### src/rtl/cpu_bus_pkg.sv
// rtl/cpu_bus_pkg.sv - shared types for the CPU Avalon bus arbiter
package cpu_bus_pkg;

  typedef enum logic [1:0] {
    IDLE,
    BUS_I,
    BUS_D,
    RESP
  } arb_state_t;

  typedef enum logic {
    GRANT_I,
    GRANT_D
  } grant_t;

  localparam logic [3:0] BE_WORD = 4'b1111;

endpackage

### src/rtl/avalon_bus_arbiter.sv
// rtl/avalon_bus_arbiter.sv - I/D requester arbiter onto one Avalon-MM master port
module avalon_bus_arbiter
  import cpu_bus_pkg::*;
#(
  parameter int TIMEOUT_CYCLES = 1024,
  parameter int CNT_W          = 11
) (
  input  logic        clk,
  input  logic        reset,
  input  logic        i_read,
  input  logic [31:0] i_addr,
  output logic        i_done,
  output logic [31:0] i_rdata,
  input  logic        d_read,
  input  logic        d_write,
  input  logic [31:0] d_addr,
  input  logic [31:0] d_wdata,
  input  logic [3:0]  d_be,
  output logic        d_done,
  output logic [31:0] d_rdata,
  output logic        err,
  output logic [31:0] address,
  output logic        read,
  output logic        write,
  output logic [31:0] writedata,
  output logic [3:0]  byteenable,
  input  logic        waitrequest,
  input  logic [31:0] readdata,
  output logic        busy
);

  // Timer value on the last stalled cycle allowed before the abort fires.
  localparam logic [CNT_W-1:0] TIMER_LAST = CNT_W'(TIMEOUT_CYCLES - 1);

  arb_state_t       state, state_nxt;
  grant_t           grant, last_grant, win;
  logic [CNT_W-1:0] timer;
  logic             d_req;
  logic             timeout_hit;
  logic             start, finish, abort;

  assign d_req = d_read | d_write;
  assign busy  = (state != IDLE);

  // State register; reset drops any open bus cycle at once.
  always_ff @(posedge clk or negedge reset) begin
    if (!reset) state <= IDLE;
    else        state <= state_nxt;
  end

  // Next state, winner selection and the per-cycle control strobes.
  always_comb begin
    state_nxt   = state;
    start       = 1'b0;
    finish      = 1'b0;
    abort       = 1'b0;
    timeout_hit = (TIMEOUT_CYCLES != 0) && waitrequest && (timer == TIMER_LAST);
    if (i_read && d_req) win = (last_grant == GRANT_D) ? GRANT_I : GRANT_D;
    else if (i_read)     win = GRANT_I;
    else                 win = GRANT_D;
    case (state)
      IDLE: begin
        if (i_read || d_req) begin
          start     = 1'b1;
          state_nxt = (win == GRANT_I) ? BUS_I : BUS_D;
        end
      end
      BUS_I, BUS_D: begin
        if (!waitrequest) begin
          finish    = 1'b1;
          state_nxt = RESP;
        end else if (timeout_hit) begin
          abort     = 1'b1;
          state_nxt = RESP;
        end
      end
      RESP:    state_nxt = IDLE;
      default: state_nxt = IDLE;
    endcase
  end

  // Registered bus drive, stall timer, read-data capture and done/err pulses.
  always_ff @(posedge clk or negedge reset) begin
    if (!reset) begin
      grant      <= GRANT_I;
      last_grant <= GRANT_D;
      timer      <= '0;
      address    <= '0;
      read       <= 1'b0;
      write      <= 1'b0;
      writedata  <= '0;
      byteenable <= '0;
      i_done     <= 1'b0;
      d_done     <= 1'b0;
      err        <= 1'b0;
      i_rdata    <= '0;
      d_rdata    <= '0;
    end else begin
      i_done  <= (finish || abort) && (grant == GRANT_I);
      d_done  <= (finish || abort) && (grant == GRANT_D);
      err     <= abort;
      i_rdata <= (finish && grant == GRANT_I) ? readdata : '0;
      d_rdata <= (finish && grant == GRANT_D && read) ? readdata : '0;

      if (start) begin
        grant <= win;
        timer <= '0;
        if (win == GRANT_I) begin
          address    <= i_addr;
          read       <= 1'b1;
          write      <= 1'b0;
          writedata  <= '0;
          byteenable <= BE_WORD;
        end else begin
          // A simultaneous read and write is served as a write.
          address    <= d_addr;
          read       <= ~d_write;
          write      <= d_write;
          writedata  <= d_wdata;
          byteenable <= d_be;
        end
      end

      if (finish || abort) begin
        read  <= 1'b0;
        write <= 1'b0;
      end else if ((state == BUS_I || state == BUS_D) && waitrequest) begin
        timer <= timer + CNT_W'(1);
      end

      if (state == RESP) begin
        last_grant <= grant;
        timer      <= '0;
      end
    end
  end

endmodule
### config.mk
export PLATFORM = asap7
export DESIGN_NAME = avalon_bus_arbiter
export DESIGN_NICKNAME = d
export VERILOG_FILES = /design/src/rtl/cpu_bus_pkg.sv /design/src/rtl/avalon_bus_arbiter.sv
export SDC_FILE = /design/constraint.sdc
export NUM_CORES = 1
export LEC_CHECK = 0
export BUFFER_PORTS_ARGS = -buffer_cell BUFx3_ASAP7_75t_R
export CORE_ASPECT_RATIO = 0.75
export CORE_MARGIN = 1.5
export CORE_UTILIZATION = 55
export CORNER = TC
export DETAILED_ROUTE_END_ITERATION = 10
export PLACE_DENSITY_LB_ADDON = 0.3
export SYNTH_ARGS = -nofsm -noshare
export SYNTH_HDL_FRONTEND = slang
export SYNTH_SLANG_ARGS = --single-unit
export TNS_END_PERCENT = 50
### constraint.sdc
# times in ps, capacitances in fF
create_clock -name clk -period 735 [get_ports clk]
set_input_delay 73.5 -clock clk [delete_from_list [all_inputs] [get_ports clk]]
set_output_delay 73.5 -clock clk [all_outputs]
set_load 0.5 [all_outputs]
### asap7_excerpts/config.mk
# From asap7/config.mk (excerpt)
# A value set with ?= is a default, which the design's own settings replace.
export DONT_USE_CELLS          = *x1p*_ASAP7* *xp*_ASAP7*
export DONT_USE_CELLS          += SDF* ICG*
export PLACE_DENSITY ?= 0.60
export MIN_ROUTING_LAYER       ?= M2
export MIN_CLK_ROUTING_LAYER   ?= M4
export MAX_ROUTING_LAYER       ?= M7
### asap7_excerpts/tech.lef
# From asap7/lef/asap7_tech_1x_201209.lef (excerpt)
LAYER M2
  TYPE ROUTING ;
  DIRECTION HORIZONTAL ;
  WIDTH 0.018 ;
  PITCH 0.045 0.036 ;
END M2
LAYER M3
  TYPE ROUTING ;
  DIRECTION VERTICAL ;
  PITCH 0.036 ;
  WIDTH 0.018 ;
END M3
LAYER M4
  TYPE ROUTING ;
  DIRECTION HORIZONTAL ;
  PITCH 0.048 ;
  WIDTH 0.024 ;
END M4
LAYER M5
  TYPE ROUTING ;
  DIRECTION VERTICAL ;
  PITCH 0.048 ;
  WIDTH 0.024 ;
END M5
LAYER M6
  TYPE ROUTING ;
  DIRECTION HORIZONTAL ;
  PITCH 0.064 ;
  WIDTH 0.032 ;
END M6
LAYER M7
  TYPE ROUTING ;
  DIRECTION VERTICAL ;
  PITCH 0.064 ;
  WIDTH 0.032 ;
  TYPE ROUTING ;
  DIRECTION VERTICAL ;
END M7
# From asap7/lef/asap7sc7p5t_28_R_1x_220121a.lef (excerpt)
SITE asap7sc7p5t
  CLASS CORE ;
  SIZE 0.054 BY 0.270 ;
END asap7sc7p5t
### asap7_excerpts/setRC.tcl
# From asap7/setRC.tcl (excerpt)
# kohm/um and fF/um, for estimates until the routed wires are extracted.
set_layer_rc -layer M2 -resistance 4.62311E-02 -capacitance 1.84542E-01
set_layer_rc -layer M3 -resistance 3.63251E-02 -capacitance 1.53955E-01
set_layer_rc -layer M4 -resistance 2.03083E-02 -capacitance 1.89434E-01
set_layer_rc -layer M5 -resistance 1.93005E-02 -capacitance 1.71593E-01
set_layer_rc -layer M6 -resistance 1.18619E-02 -capacitance 1.76146E-01
set_layer_rc -layer M7 -resistance 1.25311E-02 -capacitance 1.47030E-01
set_wire_rc -signal -resistance 3.23151E-02 -capacitance 1.73323E-01
set_wire_rc -clock -resistance 5.13971E-02 -capacitance 1.44549E-01
### asap7_excerpts/cells.lib
/* An excerpt, not the whole library; the values are those that the flow read. Cells: for some kinds
   of gate, the type with the most instances after synthesis of run 1. Some cells of the worst setup
   path after layout of run 1 are included. Some of that path's arcs have their delay table, in
   full. Further tables are examples, with their first few index points only. All files have the
   units and conditions of the first. Other cells, attributes and tables are omitted. */
/* asap7/lib/NLDM/asap7sc7p5t_AO_RVT_TT_nldm_211120.lib.gz */
library (asap7sc7p5t_AO_RVT_TT_nldm_211120) {
  delay_model : table_lookup;
  capacitive_load_unit (1,ff);
  leakage_power_unit : "1pW";
  time_unit : "1ps";
  voltage_unit : "1V";
  nom_temperature : 25;
  nom_voltage : 0.7;
  operating_conditions (PVT_0P7V_25C) {
    process : 1;
    temperature : 25;
    voltage : 0.7;
  }
  cell (AO21x1_ASAP7_75t_R) {
    area : 0.08748;
    leakage_power () {
      value : 121.333;
    }
    pin (Y) {
      direction : output;
      function : "(A1 * A2) + (B)";
      max_capacitance : 46.08;
    }
    pin (A1) {
      direction : input;
      capacitance : 0.556025;
    }
    pin (A2) {
      direction : input;
      capacitance : 0.57002;
    }
    pin (B) {
      direction : input;
      capacitance : 0.570737;
    }
  }
}
/* asap7/lib/NLDM/asap7sc7p5t_INVBUF_RVT_TT_nldm_220122.lib.gz */
library (asap7sc7p5t_INVBUF_RVT_TT_nldm_211120) {
  cell (INVx1_ASAP7_75t_R) {
    area : 0.04374;
    leakage_power () {
      value : 51.1588;
    }
    pin (Y) {
      direction : output;
      function : "!A";
      max_capacitance : 46.08;
    }
    pin (A) {
      direction : input;
      capacitance : 0.619928;
    }
  }
}
/* asap7/lib/NLDM/asap7sc7p5t_OA_RVT_TT_nldm_211120.lib.gz */
library (asap7sc7p5t_OA_RVT_TT_nldm_211120) {
  lu_table_template (delay_template_7x7_x1) {
    variable_1 : input_net_transition;
    variable_2 : total_output_net_capacitance;
  }
  cell (OA21x2_ASAP7_75t_R) {
    area : 0.10206;
    pin (Y) {
      direction : output;
      function : "(A1 * B) + (A2 * B)";
      max_capacitance : 92.16;
      timing () {
        related_pin : "A1";
        timing_sense : positive_unate;
        timing_type : combinational;
        cell_rise (delay_template_7x7_x1) {
          index_1 ("5, 10, 20, 40, 80, 160, 320");
          index_2 ("1.44, 2.88, 5.76, 11.52, 23.04, 46.08, 92.16");
          values ( \
            "21.0349, 24.7127, 31.0961, 42.888, 65.8592, 111.526, 202.702", \
            "22.5516, 26.2269, 32.6024, 44.4034, 67.3865, 113.053, 204.213", \
            "25.8528, 29.4723, 35.859, 47.6353, 70.6087, 116.278, 207.46", \
            "31.4207, 35.1185, 41.488, 53.3278, 76.3307, 122.024, 213.208", \
            "39.0918, 42.889, 49.3248, 61.2205, 84.3366, 130.022, 221.215", \
            "49.5126, 53.5061, 60.0619, 71.9549, 95.0135, 140.977, 232.102", \
            "62.9081, 67.4055, 74.4146, 86.3333, 109.276, 155.125, 246.276" \
          );
        }
      }
    }
    pin (A1) {
      direction : input;
      capacitance : 0.554684;
    }
    pin (A2) {
      direction : input;
      capacitance : 0.584891;
    }
    pin (B) {
      direction : input;
      capacitance : 0.572654;
    }
  }
}
/* asap7/lib/NLDM/asap7sc7p5t_SEQ_RVT_TT_nldm_220123.lib */
library (asap7sc7p5t_SEQ_RVT_TT_nldm_220123) {
  power_lut_template (passive_power_template_7x1) {
    variable_1 : input_transition_time;
  }
  cell (DFFASRHQNx1_ASAP7_75t_R) {
    area : 0.37908;
    leakage_power () {
      value : 288.555;
    }
    pin (QN) {
      direction : output;
      function : "IQN";
      max_capacitance : 46.08;
    }
    pin (CLK) {
      direction : input;
      capacitance : 0.462899;
      internal_power () {
        when : "(!D * !RESETN * !SETN * !QN)";
        rise_power (passive_power_template_7x1) {
          index_1 ("5, 10");
          values ( \
            "0.267014, 0.264108" \
          );
        }
      }
    }
    pin (D) {
      direction : input;
      capacitance : 0.561679;
    }
    pin (RESETN) {
      direction : input;
      capacitance : 0.73979;
    }
    pin (SETN) {
      direction : input;
      capacitance : 1.07945;
    }
    ff (IQN,IQNN) {
      clear : "!SETN";
      clocked_on : "CLK";
      next_state : "!D";
      preset : "!RESETN";
    }
  }
}
/* asap7/lib/NLDM/asap7sc7p5t_SIMPLE_RVT_TT_nldm_211120.lib.gz */
library (asap7sc7p5t_SIMPLE_RVT_TT_nldm_211120) {
  lu_table_template (delay_template_7x7_x1) {
    variable_1 : input_net_transition;
    variable_2 : total_output_net_capacitance;
  }
  cell (AND2x2_ASAP7_75t_R) {
    area : 0.08748;
    pin (Y) {
      direction : output;
      function : "(A * B)";
      max_capacitance : 92.16;
      timing () {
        related_pin : "A";
        timing_sense : positive_unate;
        timing_type : combinational;
        cell_fall (delay_template_7x7_x1) {
          index_1 ("5, 10, 20, 40, 80, 160, 320");
          index_2 ("1.44, 2.88, 5.76, 11.52, 23.04, 46.08, 92.16");
          values ( \
            "19.9919, 23.1239, 28.4419, 38.1415, 57.0317, 94.551, 169.473", \
            "21.725, 24.9537, 30.1952, 40.002, 58.8645, 96.4032, 171.287", \
            "25.4196, 28.5315, 33.8085, 43.554, 62.4467, 99.9708, 174.893", \
            "32.0602, 35.2617, 40.5906, 50.3558, 69.2527, 106.786, 181.715", \
            "42.0096, 45.4473, 51.0381, 60.9304, 79.8153, 117.313, 192.227", \
            "56.0245, 59.8294, 65.762, 75.786, 94.7709, 132.358, 207.182", \
            "75.3548, 79.7091, 86.2756, 96.7841, 115.751, 153.2, 228.1" \
          );
        }
      }
    }
    pin (A) {
      direction : input;
      capacitance : 0.483326;
    }
    pin (B) {
      direction : input;
      capacitance : 0.526322;
    }
  }
  cell (AND3x1_ASAP7_75t_R) {
    area : 0.08748;
    leakage_power () {
      value : 100.76;
    }
    pin (Y) {
      direction : output;
      function : "(A * B * C)";
      max_capacitance : 46.08;
    }
    pin (A) {
      direction : input;
      capacitance : 0.589755;
    }
    pin (B) {
      direction : input;
      capacitance : 0.553015;
    }
    pin (C) {
      direction : input;
      capacitance : 0.55229;
    }
  }
  cell (NAND2x1_ASAP7_75t_R) {
    area : 0.08748;
    pin (Y) {
      direction : output;
      function : "(!A) + (!B)";
      max_capacitance : 46.08;
      timing () {
        related_pin : "A";
        timing_sense : negative_unate;
        timing_type : combinational;
        cell_rise (delay_template_7x7_x1) {
          index_1 ("5, 10, 20, 40, 80, 160, 320");
          index_2 ("0.72, 1.44, 2.88, 5.76, 11.52, 23.04, 46.08");
          values ( \
            "10.3771, 13.3413, 19.1228, 30.5845, 53.379, 98.8811, 189.833", \
            "12.0925, 15.154, 20.9162, 32.3863, 55.2153, 100.62, 191.583", \
            "15.7507, 18.7545, 24.5881, 36.0576, 58.8838, 104.254, 195.214", \
            "21.3315, 25.3203, 32.1452, 43.7216, 66.2966, 111.945, 202.613", \
            "29.1912, 34.8475, 43.9521, 58.3469, 81.6269, 126.7, 217.199", \
            "40.4332, 48.1528, 60.5689, 80.4883, 110.823, 157.212, 247.532", \
            "57.4361, 67.6185, 84.5849, 111.54, 153.242, 214.379, 309.309" \
          );
        }
      }
    }
    pin (A) {
      direction : input;
      capacitance : 0.990183;
    }
    pin (B) {
      direction : input;
      capacitance : 0.990331;
    }
  }
}
; ---- The excerpt's cells in the synthesized netlist of run 1
[synth_cells_by_type]
columns = lib_cell, count, area_um2
row1 = INVx1, 156, 6.823
row2 = DFFASRHQNx1, 152, 57.620
row3 = AND3x1, 68, 5.949
row4 = AO21x1, 68, 5.949
row5 = AND2x2, 39, 3.412
row6 = OA21x2, 37, 3.776
row7 = NAND2x1, 5, 0.437
row8 = types not in the excerpt (25), 129, 13.938
row9 = total, 654, 97.905

; ---- Slew, load and delay along the final worst setup path of run 1
; Loads are pin plus wire capacitance. Wire resistance can move a delay away from a plain table lookup.
[layout_launch]
path_type = register -> register
launch_clock_arrival_ps = 83.6
[layout_arcs]
columns = lib_cell, pins, edges, input_wire_delay_ps, in_slew_ps, output_load_fF, cell_delay_ps
row1 = DFFASRHQNx1, CLK->QN, rise->fall, 0.0, 16.5, 6.70, 87.8
row2 = AND2x2, A->Y, fall->fall, 0.6, 64.4, 28.59, 79.6
row3 = NAND2x1, A->Y, fall->rise, 6.0, 113.8, 23.99, 138.3
row4 = BUFx3, A->Y, rise->rise, 4.3, 239.4, 30.78, 86.0
row5 = OA21x2, A1->Y, rise->rise, 7.0, 105.0, 1.00, 41.2
[layout_capture]
arrival_ps = 534.4
required_ps = 799.2
path_slack_ps = 264.8

==> flow_summary.json, run 1 <==
{
  "status": "finished, final reports clean",
  "setup_tns_ps": 0,
  "holdWs_ps": 4.20,
  "root_buffer": "BUFx4",
  "hpwl_mm": 1.84,
  "m3WireLength_mm": 1.12,
  "design_area_sq_um": 136,
  "netlist_instances": 654,
  "cts_setup_buffers": 0,
  "synth.avg_cell_area_sq_um": 0.150,
  "ys_ff_latch": 152,
  "drtAntennaViolNets": 0,
  "cp.arrival_ps": 534,
  "dieWidth_microns": 18.4,
  "cts_buffer_depth": 2,
  "nNetsFinal": 1213,
  "vias_per_cell": 6.53,
  "p_leak_nw": 99.9,
  "initial_utilization_pct": 56.1,
  "die_y_microns": 14.6,
  "die_area_sq_um": 268,
  "drc_errors": 0,
  "ios": 276,
  "netlist_area_sq_um": 97.9,
  "cp-start-kind": "flip-flop",
  "tightest_slew_ps": 251,
  "place.gp.congestion": 0.556,
  "vias": 7655,
  "grt_max_degree": 92,
  "grt_pass1_wl_mm": 3.66,
  "place_area_sq_um": 128,
  "wl_m2_microns": 766,
  "critPathRequiredTime_ps": 799,
  "htree_levels": 4,
  "min_path_type": "in -> reg",
  "drv_slew": 0,
  "numCtsBuffers": 17,
  "seqCellArea_sq_um": 57.6,
  "powerDensity_nw_per_um2": 7140,
  "post-route-min-period_ps": 470,
  "worstSkewPairLatency_ps": 84,
  "grt_usage_pct": 10.7,
  "cap_violations": 0,
  "yosysWarnings": 1,
  "numPortBuffers": 275,
  "critPathCaptureType": "flip-flop",
  "fin_cells": 1172,
  "overflow": 0,
  "initialDrtViolationCount": 153,
  "setup_ws_ps": 265,
  "setup_viol": 0,
  "drt_pass1_iterations": 4,
  "ys_types": 32,
  "design.core.area_sq_um": 175,
  "rsz0062_at_grt": "no",
  "fmax_mhz": 2130,
  "tritoncts": "done",
  "worstSetupPathType": "reg -> reg",
  "grt_pass1_vias": 7070,
  "synth_seq_area_share_pct": 58.9,
  "routed-wl-m4_microns": 333,
  "place_inst": 1126,
  "relSlewSlack_pct": 21.5,
  "fillCellCount": 865,
  "fin_crit_sh_pct": 64.0,
  "crit_fanout": 40,
  "cts_sinks": 152,
  "row_count": 42,
  "drive_gt1_share_pct": 38.1,
  "place_ws_ps": 274,
  "antenna_cells": 0,
  "area_growth_pct": 38.9,
  "clk_pin_slew_worst_paths_ps": 16,
  "wl_mm": 2.45,
  "multi_input_area_sq_um": 30.2,
  "vdd_drop_max_v": 0.00325,
  "finalHoldViolCount": 0,
  "skew_ps": 5.59,
  "drt-wirelength-per-cell_microns": 2.09
}
-- synthesized netlist by cell type --
cell type | instances | area [sq um]
INVx1 | 156 | 6.82
DFFASRHQNx1 | 152 | 57.6
AND3x1 | 68 | 5.95
AO21x1 | 68 | 5.95
BUFx2 | 41 | 2.99
AND2x2 | 39 | 3.41
OA21x2 | 37 | 3.78
AO22x1 | 32 | 4.20
OA211x2 | 7 | 0.816
NOR2x1 | 6 | 0.525
AOI21x1 | 5 | 0.583
AOI22x1 | 5 | 0.729
NAND2x1 | 5 | 0.437
AO32x1 | 4 | 0.467
OR5x1 | 4 | 0.467
AND5x1 | 3 | 0.350
OR3x1 | 3 | 0.262
AO221x1 | 2 | 0.292
NOR3x1 | 2 | 0.321
OAI21x1 | 2 | 0.233
OR2x2 | 2 | 0.175
AOI211x1 | 1 | 0.175
AOI221x1 | 1 | 0.204
BUFx3 | 1 | 0.0875
BUFx6f | 1 | 0.146
NAND3x1 | 1 | 0.160
OA222x2 | 1 | 0.175
OR4x1 | 1 | 0.102
OR4x2 | 1 | 0.117
TIEHIx1 | 1 | 0.0437
XNOR2x2 | 1 | 0.160
XOR2x2 | 1 | 0.160
-- power by group --
group	leakage (nW)	internal (mW)	switching (mW)	total, mW
Combinational	68.1	0.222	0.181	0.403
Sequential	24.2	0.303	0.0366	0.339
Clock	7.57	0.119	0.110	0.229
-- stage by stage --
step | utilization [%] | power (mW)
floorplan | - | 0.598
global placement | 73.5 | 0.739
detailed placement | 73.5 | 0.745
CTS | 77.3 | 0.973
global route | 77.9 | 1.00
finish | 77.9 | 0.971
-- layout make-up --
class	instances	share of cell area, %
inverter	156	5.02
clock inverter	13	2.16
tie	152	4.89
multi-input combinational	302	22.2
timing repair buffer	294	18.8
sequential	152	42.4
tap	84	1.80
clock buffer	19	2.78
-- critical path, stage by stage (launching register included) --
cell	delay, ps
DFFASRHQNx1	88
AND2x2	80
NAND2x1	138
BUFx3	86
OA21x2	41
-- cells by family (layout without fill, tap and decap cells) --
group / count (synthesis) / in the layout / share of synthesized area [%]
buffers and inverters: 199 / 482 / 10.3
DFF: 152 / 152 / 58.9
other: 1 / 152 / 0.0447
xor gates and xnor gates: 2 / 2 / 0.328
AOI/OAI and AO/OA: 165 / 165 / 18.0
and+or+nand+nor: 135 / 135 / 12.5
-- routing by layer --
metal	share of wire [%]	vias to the layer above	track usage (%)
M1	-	2789	-
M2	31	3986	22.9
M3	46	680	20.1
M4	14	200	4.31
M5	9.3	0	6.03
M6	0	0	0
M7	0	-	0
-- final timing paths --
path	slack, ps	start	end	cells past startpoint
worst max-delay path	265	state[1]$_DFFE_PN0P_	address[17]$_DFFE_PN0P_	4
worst min-delay path	4	readdata[30]	i_rdata[30]$_DFF_PN0_	2
worst max register to register	265	state[1]$_DFFE_PN0P_	address[17]$_DFFE_PN0P_	4
worst min register to register	57	byteenable[3]$_DFFE_PN0P_	byteenable[3]$_DFFE_PN0P_	1
max in group asynchronous	507	reset	address[11]$_DFFE_PN0P_	2
min in group asynchronous	27	reset	state[1]$_DFFE_PN0P_	1
-- cells in the final DEF, fill, tap and decap left out, types with 4 or more instances in the layout --
cell and instances:
AND2x2 39, BUFx10 18, INVx1 156, AOI22x1 5, OA211x2 7, OA21x2 37
AO22x1 32, CKINVDCx5p33 4, NAND2x1 5, AO21x1 68, BUFx2 14, AO32x1 4
DFFASRHQNx1 152, AOI21x1 5, TIEHIx1 152, AND3x1 68, BUFx3 279, OR5x1 4
NOR2x1 6
-- registers in the layout, summed over array words and instances (netlist names) --
| register | count |
|---|---|
| read | 1 |
| last_grant | 1 |
| byteenable | 4 |
| write | 1 |
| grant | 1 |
| writedata | 32 |
| err | 1 |
| state | 2 |
| i_done | 1 |
| timer | 11 |
| d_done | 1 |
| d_rdata | 32 |
| i_rdata | 32 |
| address | 32 |
-- what timing repair did --
| item | in CTS | in global routing |
|---|---|---|
| endpoints found under the setup margin | 0 | 0 |
| hold buffers | 0 | 14 |
| endpoints found under the hold margin | 0 | 14 |
| resized for setup | 0 | 0 |
Note: power is estimated with default switching activity, not from simulation.
==> run 2: changes to the inputs <==
--- a/config.mk
+++ b/config.mk
@@ -5,10 +5,11 @@
 export SDC_FILE = /design/constraint.sdc
 export NUM_CORES = 1
 export LEC_CHECK = 0
+export ABC_AREA = 1
 export BUFFER_PORTS_ARGS = -buffer_cell BUFx3_ASAP7_75t_R
 export CORE_ASPECT_RATIO = 0.75
 export CORE_MARGIN = 1.5
-export CORE_UTILIZATION = 55
+export CORE_UTILIZATION = 52
 export CORNER = TC
 export DETAILED_ROUTE_END_ITERATION = 10
 export PLACE_DENSITY_LB_ADDON = 0.3
==> constraint.sdc (replaced) <==
# times in ps, capacitances in fF
create_clock -name clk -period 443 [get_ports clk]
set_input_delay 44.3 -clock clk [delete_from_list [all_inputs] [get_ports clk]]
set_output_delay 44.3 -clock clk [all_outputs]
set_load 0.5 [all_outputs]
==> run 2 against run 1 <==
  * Worst setup slack worse by 160 ps
  * Combinational power rose by 100%
  * Non-clock buffer count is 179 higher
  * Sequential cell count stayed put
  * Synthesized cell count rose by 0.76%
  * Largest power group unchanged
  * Clock power up 64%
  * Clock skew grew 0.43 ps
  * Largest cell class unchanged
  * Hold slack got worse by 1.3 ps
==> flow_summary.json, run 2 <==
{
  "final_common_cell": "BUFx3",
  "cts_setup_buffers": 0,
  "ys_top_cells_by_area": "DFFASRHQNx1 56%, INVx1 7.7%, OA22x2 5.1%, NOR2x2 4.8%, NOR2x1 4.5%",
  "power_frac_comb_pct": 46.9,
  "htree_levels": 4,
  "synthFlopType": "DFFASRHQNx1",
  "die_area_sq_um": 292,
  "skew_ps": 6.02,
  "overflow": 0,
  "grtUsagem4_pct": 5.20,
  "min_path_type": "in -> reg",
  "design_area_sq_um": 153,
  "numCtsBuffers": 17,
  "synth-async-reset-ratio_pct": 100,
  "fmax_mhz": 2990,
  "crit_fanout": 14,
  "critPathCaptureType": "flip-flop",
  "powerDensity_nw_per_um2": 11400,
  "synth_seq_area_share_pct": 56.0,
  "antenna_cells": 0,
  "yosysWarnings": 1,
  "cp-start-kind": "flip-flop",
  "drv_slew": 0,
  "drt-wirelength-per-cell_microns": 2.05,
  "ios": 276,
  "tightest_slew_ps": 183,
  "gr-usage-m2_pct": 23.3,
  "synth_common_cells": "180 x INVx1, 152 x DFFASRHQNx1, 53 x NOR2x1",
  "p_seq_share_pct": 31.7,
  "ys_types": 32,
  "drt_pass1_iterations": 5,
  "holdWs_ps": 2.91,
  "fin_cells": 1371,
  "worstSetupPathType": "reg -> reg",
  "root_buffer": "BUFx4",
  "most-common-layout-cells": "281 x BUFx3, 188 x BUFx2, 180 x INVx1",
  "p_leak_nw": 114,
  "grt_usage_pct": 11.2,
  "vias": 8401,
  "drtAntennaViolNets": 0,
  "setup_ws_ps": 109,
  "initial_utilization_pct": 53.5,
  "swShare_pct": 35.2,
  "place.gp.congestion": 0.556,
  "rsz0062_at_grt": "no",
  "vdd_drop_max_v": 0.00587,
  "synth_top_cell_by_area": "DFFASRHQNx1",
  "setup_viol": 0,
  "path_delay_family": "simple AND/OR/NAND/NOR gates",
  "drc_errors": 0,
  "grt_max_degree": 76,
  "yosysTopAreaCellShare_pct": 56.0,
  "netlist_area_sq_um": 103,
  "critPathRequiredTime_ps": 508,
  "busiest_layer": "M2",
  "setup_tns_ps": 0,
  "tritoncts": "done",
  "cts_buffer_depth": 2,
  "clk_pin_slew_worst_paths_ps": 18,
  "cap_violations": 0,
  "crit_buf_inv": 2,
  "final_util_pct": 79.6,
  "total_power_mw": 1.75,
  "relSlewSlack_pct": 42.8,
  "post-route-min-period_ps": 334,
  "place_inst": 1151,
  "cts_sinks": 152,
  "status": "finished, final reports clean",
  "slowest_delay_ps": 88,
  "cts_hold_buf": 174,
  "place_ws_ps": 115,
  "numPortBuffers": 275,
  "worstPathCellList": "XOR2x2, INVx2, OR4x1, BUFx6f, NOR2x2",
  "dieWidth_microns": 19.2,
  "netlist_instances": 659,
  "finalHoldViolCount": 0,
  "fin_crit_sh_pct": 75.4,
  "p_int_mw": 1.13,
  "drive_gt1_share_pct": 49.0,
  "grt_pass1_wl_mm": 4.14,
  "design.core.area_sq_um": 192,
  "hpwl_mm": 1.87,
  "place_area_sq_um": 134,
  "power.switching_mw": 0.616,
  "synth.most_common_cell": "INVx1",
  "cts_resized": 0,
  "nNetsFinal": 1408,
  "grt.m3_usage_pct": 22.3,
  "p_clk_share_pct": 21.4,
  "grt_pass1_vias": 7983,
  "area_growth_pct": 49.0,
  "ys_ff_latch": 152,
  "cp_slowest_cell": "OR4x1",
  "cp.arrival_ps": 399,
  "die_y_microns": 15.2,
  "initialDrtViolationCount": 205,
  "wl_mm": 2.80,
  "worstSkewPairLatency_ps": 85,
  "synth.avg_cell_area_sq_um": 0.156,
  "row_count": 44,
  "vias_per_cell": 6.13
}
-- run 2: changes by cell type after synthesis, moves of 7 or more --
| cell | change |
|---|---|
| INVx1 | +24 |
| AO22x1 | -30 |
| OA22x2 | +36 |
| BUFx2 | -27 |
| AO21x1 | -26 |
| OA211x2 | -7 |
| BUFx6f | +7 |
| OAI21x1 | +7 |
| NOR2x1 | +47 |
| AND3x1 | -34 |
| AO22x2 | +30 |
| NOR2x2 | +34 |
| OA21x2 | -35 |
| AND2x2 | -33 |
-- run 2: layout make-up --
class                   count  area, sq um
flip-flops and latches    152         57.6
fillers                   786         39.2
repair buffers            473         38.8
multi-input cells         290         33.4
inverters                 184         8.19
tie cells                 152         6.65
clock buffers              18         3.54
well taps                  88         2.57
clock inverters            14         2.42
-- run 2: worst paths after layout --
| kind | end | depth (start not counted) | start | slack (ps) |
|---|---|---|---|---|
| hold reg to reg | write$_DFFE_PN0P_ | 1 | write$_DFFE_PN0P_ | 65 |
| setup reg to reg | d_rdata[2]$_DFF_PN0_ | 5 | state[1]$_DFFE_PN0P_ | 109 |
| setup / recovery | d_rdata[2]$_DFF_PN0_ | 5 | state[1]$_DFFE_PN0P_ | 109 |
| hold / removal | d_rdata[6]$_DFF_PN0_ | 4 | readdata[6] | 3 |
| max in group asynchronous | i_rdata[4]$_DFF_PN0_ | 3 | reset | 310 |
| min in group asynchronous | timer[6]$_DFF_PN0_ | 2 | reset | 8 |
-- run 2: tightest hold or removal path, stage by stage --
cell    delay (ps)
BUFx2           16
BUFx3           16
INVx1           14
NOR2x2          12
-- run 2: logic make-up after synthesis --
kind of cell	count (synthesis)	synth area share, %
buffers and inverters	216	11.5
flip-flops	152	56.0
AND/OR/NAND/NOR	151	15.7
AO/OA/AOI/OAI	135	16.1
XOR/XNOR	4	0.638
other	1	0.0425
-- run 2: power by group through the flow --
stage               Clock (mW)  Combinational [mW]  Sequential, mW
global route             0.389               0.859           0.561
global placement             0               0.721           0.561
detailed placement           0               0.726           0.563
finish                   0.375               0.820           0.555
floorplan                    0               0.494           0.557
CTS                      0.374               0.812           0.555
-- run 2: routing by layer --
layer  routed length, microns  vias up
M3                       1370      728
M7                          0        -
M5                        187        0
M6                          0        0
M2                        856     4400
M4                        391      187
M1                          -     3086
==> run 3: changes to the inputs <==
--- a/config.mk
+++ b/config.mk
@@ -5,11 +5,11 @@
 export SDC_FILE = /design/constraint.sdc
 export NUM_CORES = 1
 export LEC_CHECK = 0
-export ABC_AREA = 1
+export ABC_AREA = 0
 export BUFFER_PORTS_ARGS = -buffer_cell BUFx3_ASAP7_75t_R
 export CORE_ASPECT_RATIO = 0.75
 export CORE_MARGIN = 1.5
-export CORE_UTILIZATION = 52
+export CORE_UTILIZATION = 46
 export CORNER = TC
 export DETAILED_ROUTE_END_ITERATION = 10
 export PLACE_DENSITY_LB_ADDON = 0.3
==> constraint.sdc (replaced) <==
# times in ps, capacitances in fF
create_clock -name clk -period 300 [get_ports clk]
set_input_delay 30 -clock clk [delete_from_list [all_inputs] [get_ports clk]]
set_output_delay 30 -clock clk [all_outputs]
set_load 0.5 [all_outputs]
==> run 3 against run 2 <==
  * Cell area grew 4.5%
  * Cell count grew 9.4%
  * Highest routed layer unchanged
  * Clock-buffer cell count grew 1
  * Hold slack gained 3.0 ps
  * Via count grew 9.2%
  * Critical path type unchanged
  * Die area grew 6.2%
  * Clock skew shrank 0.34 ps
  * Critical path depth grew 1
  * Combinational power grew 51%
  * Routed wire length grew 2.7%
==> flow_summary.json, run 3 (synthesis gave the netlist of run 1 again) <==
{
  "status": "finished, final reports clean",
  "setup_viol": 0,
  "slowest_delay_ps": 67,
  "skew_ps": 5.68,
  "r2r_slack_ps": 6,
  "clk_pin_slew_worst_paths_ps": 17,
  "grt_usage_pct": 11.0,
  "crit_buf_inv": 2,
  "p_leak_nw": 126,
  "root_buffer": "BUFx4",
  "design.core.area_sq_um": 209,
  "tightest_slew_ps": 144,
  "place_ws_ps": 8.37,
  "final_common_cell": "BUFx2",
  "finalHoldViolCount": 0,
  "rsz0062_at_grt": "no",
  "ios": 276,
  "setup_ws_ps": 6.37,
  "m3WireLength_mm": 1.47,
  "cp.arrival_ps": 358,
  "critPathRequiredTime_ps": 364,
  "cap_violations": 0,
  "cp_slowest_cell": "DFFASRHQNx1",
  "overflow": 0,
  "wl_mm": 2.88,
  "initialDrtViolationCount": 217,
  "row_count": 46,
  "path_common_cell": "AND2x2",
  "vdd_drop_max_v": 0.00611,
  "critPathCaptureType": "flip-flop",
  "cts_buffer_depth": 2,
  "drt_pass1_iterations": 4,
  "nNetsFinal": 1533,
  "hpwl_mm": 1.88,
  "setup_tns_ps": 0,
  "worstSetupPathType": "reg -> reg",
  "area_growth_pct": 63.6,
  "grt_pass1_wl_mm": 4.36,
  "dieWidth_microns": 19.8,
  "drt-wirelength-per-cell_microns": 1.92,
  "worstPathCellList": "BUFx3, XOR2x2, AND2x2, AND3x1, BUFx6f, AND2x2",
  "r2r.worst_path.cells": 6,
  "tritoncts": "done",
  "min_path_type": "in -> async",
  "drive_gt1_share_pct": 52.3,
  "r2r-end": "d_rdata[15]$_DFF_PN0_",
  "path_delay_family": "simple AND/OR/NAND/NOR gates",
  "fillCellCount": 929,
  "antenna_cells": 0,
  "grt_pass1_vias": 8456,
  "die_area_sq_um": 310,
  "relSlewSlack_pct": 55.0,
  "htree_levels": 4,
  "drc_errors": 0,
  "holdWs_ps": 5.94,
  "fmax_mhz": 3410,
  "cp-start-kind": "flip-flop",
  "vias_per_cell": 6.11,
  "crit_fanout": 32,
  "numPortBuffers": 275,
  "drtAntennaViolNets": 0,
  "post-route-min-period_ps": 294,
  "wl_m2_microns": 903,
  "r2r-start": "state[0]$_DFFE_PN0P_",
  "die_y_microns": 15.6,
  "fin_crit_sh_pct": 97.9,
  "cts_sinks": 152,
  "powerDensity_nw_per_um2": 16300,
  "place.gp.congestion": 0.573,
  "worstSkewPairLatency_ps": 84,
  "most-common-layout-cells": "317 x BUFx2, 291 x BUFx3, 156 x INVx1",
  "numCtsBuffers": 17,
  "initial_utilization_pct": 46.9,
  "vias": 9172,
  "grt_max_degree": 76,
  "routed-wl-m4_microns": 337,
  "drv_slew": 0
}
## run 3: what timing repair did
| item | CTS | global route |
|---|---|---|
| setup buffers | 2 | 0 |
| endpoints found under the hold margin | 164 | 37 |
| gates resized for setup | 1 | 8 |
| hold buffers | 238 | 79 |
| setup endpoints to repair | 1 | 23 |
## run 3: how the worst max path moves through the flow
stage / from / end / slack [ps] / cells past startpoint
final: state[0]$_DFFE_PN0P_ / d_rdata[15]$_DFF_PN0_ / 6 / 6
after global routing: state[0]$_DFFE_PN0P_ / d_rdata[15]$_DFF_PN0_ / 2 / 6
after CTS: state[0]$_DFFE_PN0P_ / busy / 1 / 4
after detailed placement: timer[4]$_DFF_PN0_ / timer[1]$_DFF_PN0_ / 8 / 4
after global placement: timer[4]$_DFF_PN0_ / timer[1]$_DFF_PN0_ / 10 / 4
after floorplan: timer[0]$_DFF_PN0_ / timer[1]$_DFF_PN0_ / 3 / 5
## run 3: worst reg2reg max path, stage delays in order, from the launching register on
cell and delay [ps]:
DFFASRHQNx1 67, BUFx3 33, XOR2x2 45, AND2x2 29, AND3x1 29, BUFx6f 28, AND2x2 43
## run 3: power by group
| group | switching [mW] | internal (mW) | leakage (nW) |
|---|---|---|---|
| logic | 0.542 | 0.701 | 94.3 |
| registers | 0.0614 | 0.741 | 24.2 |
| clock network | 0.274 | 0.292 | 7.59 |
## run 3: through the flow
stage	utilization (%)	std cells	instance area, sq um	power, mW
CTS	73.9	1421	154	2.56
global placement	62.4	1149	130	1.84
detailed placement	62.4	1149	130	1.85
finish	76.8	1500	160	2.61
floorplan	-	805	105	1.47
global route	76.8	1500	160	2.70
## run 3: area by class of cell
| type | count | area, sq um | share of cell area (%) |
|---|---|---|---|
| Clock buffer | 19 | 3.78 | 2.36 |
| Tie cell | 152 | 6.65 | 4.15 |
| Clock inverter | 13 | 2.74 | 1.71 |
| Sequential cell | 152 | 57.6 | 36.0 |
| Timing Repair Buffer | 614 | 49.5 | 30.9 |
| Multi-Input combinational cell | 302 | 30.4 | 19.0 |
| Inverter | 156 | 6.82 | 4.26 |
| Tap cell | 92 | 2.68 | 1.68 |
## run 3: routing by layer
layer	track usage [%]	vias to the layer above	part of all wire [%]
M1	-	3428	-
M2	22.4	4823	31
M3	23.3	731	51
M4	3.91	190	12
M5	4.29	0	6.1
M6	0	0	0
M7	0	-	0
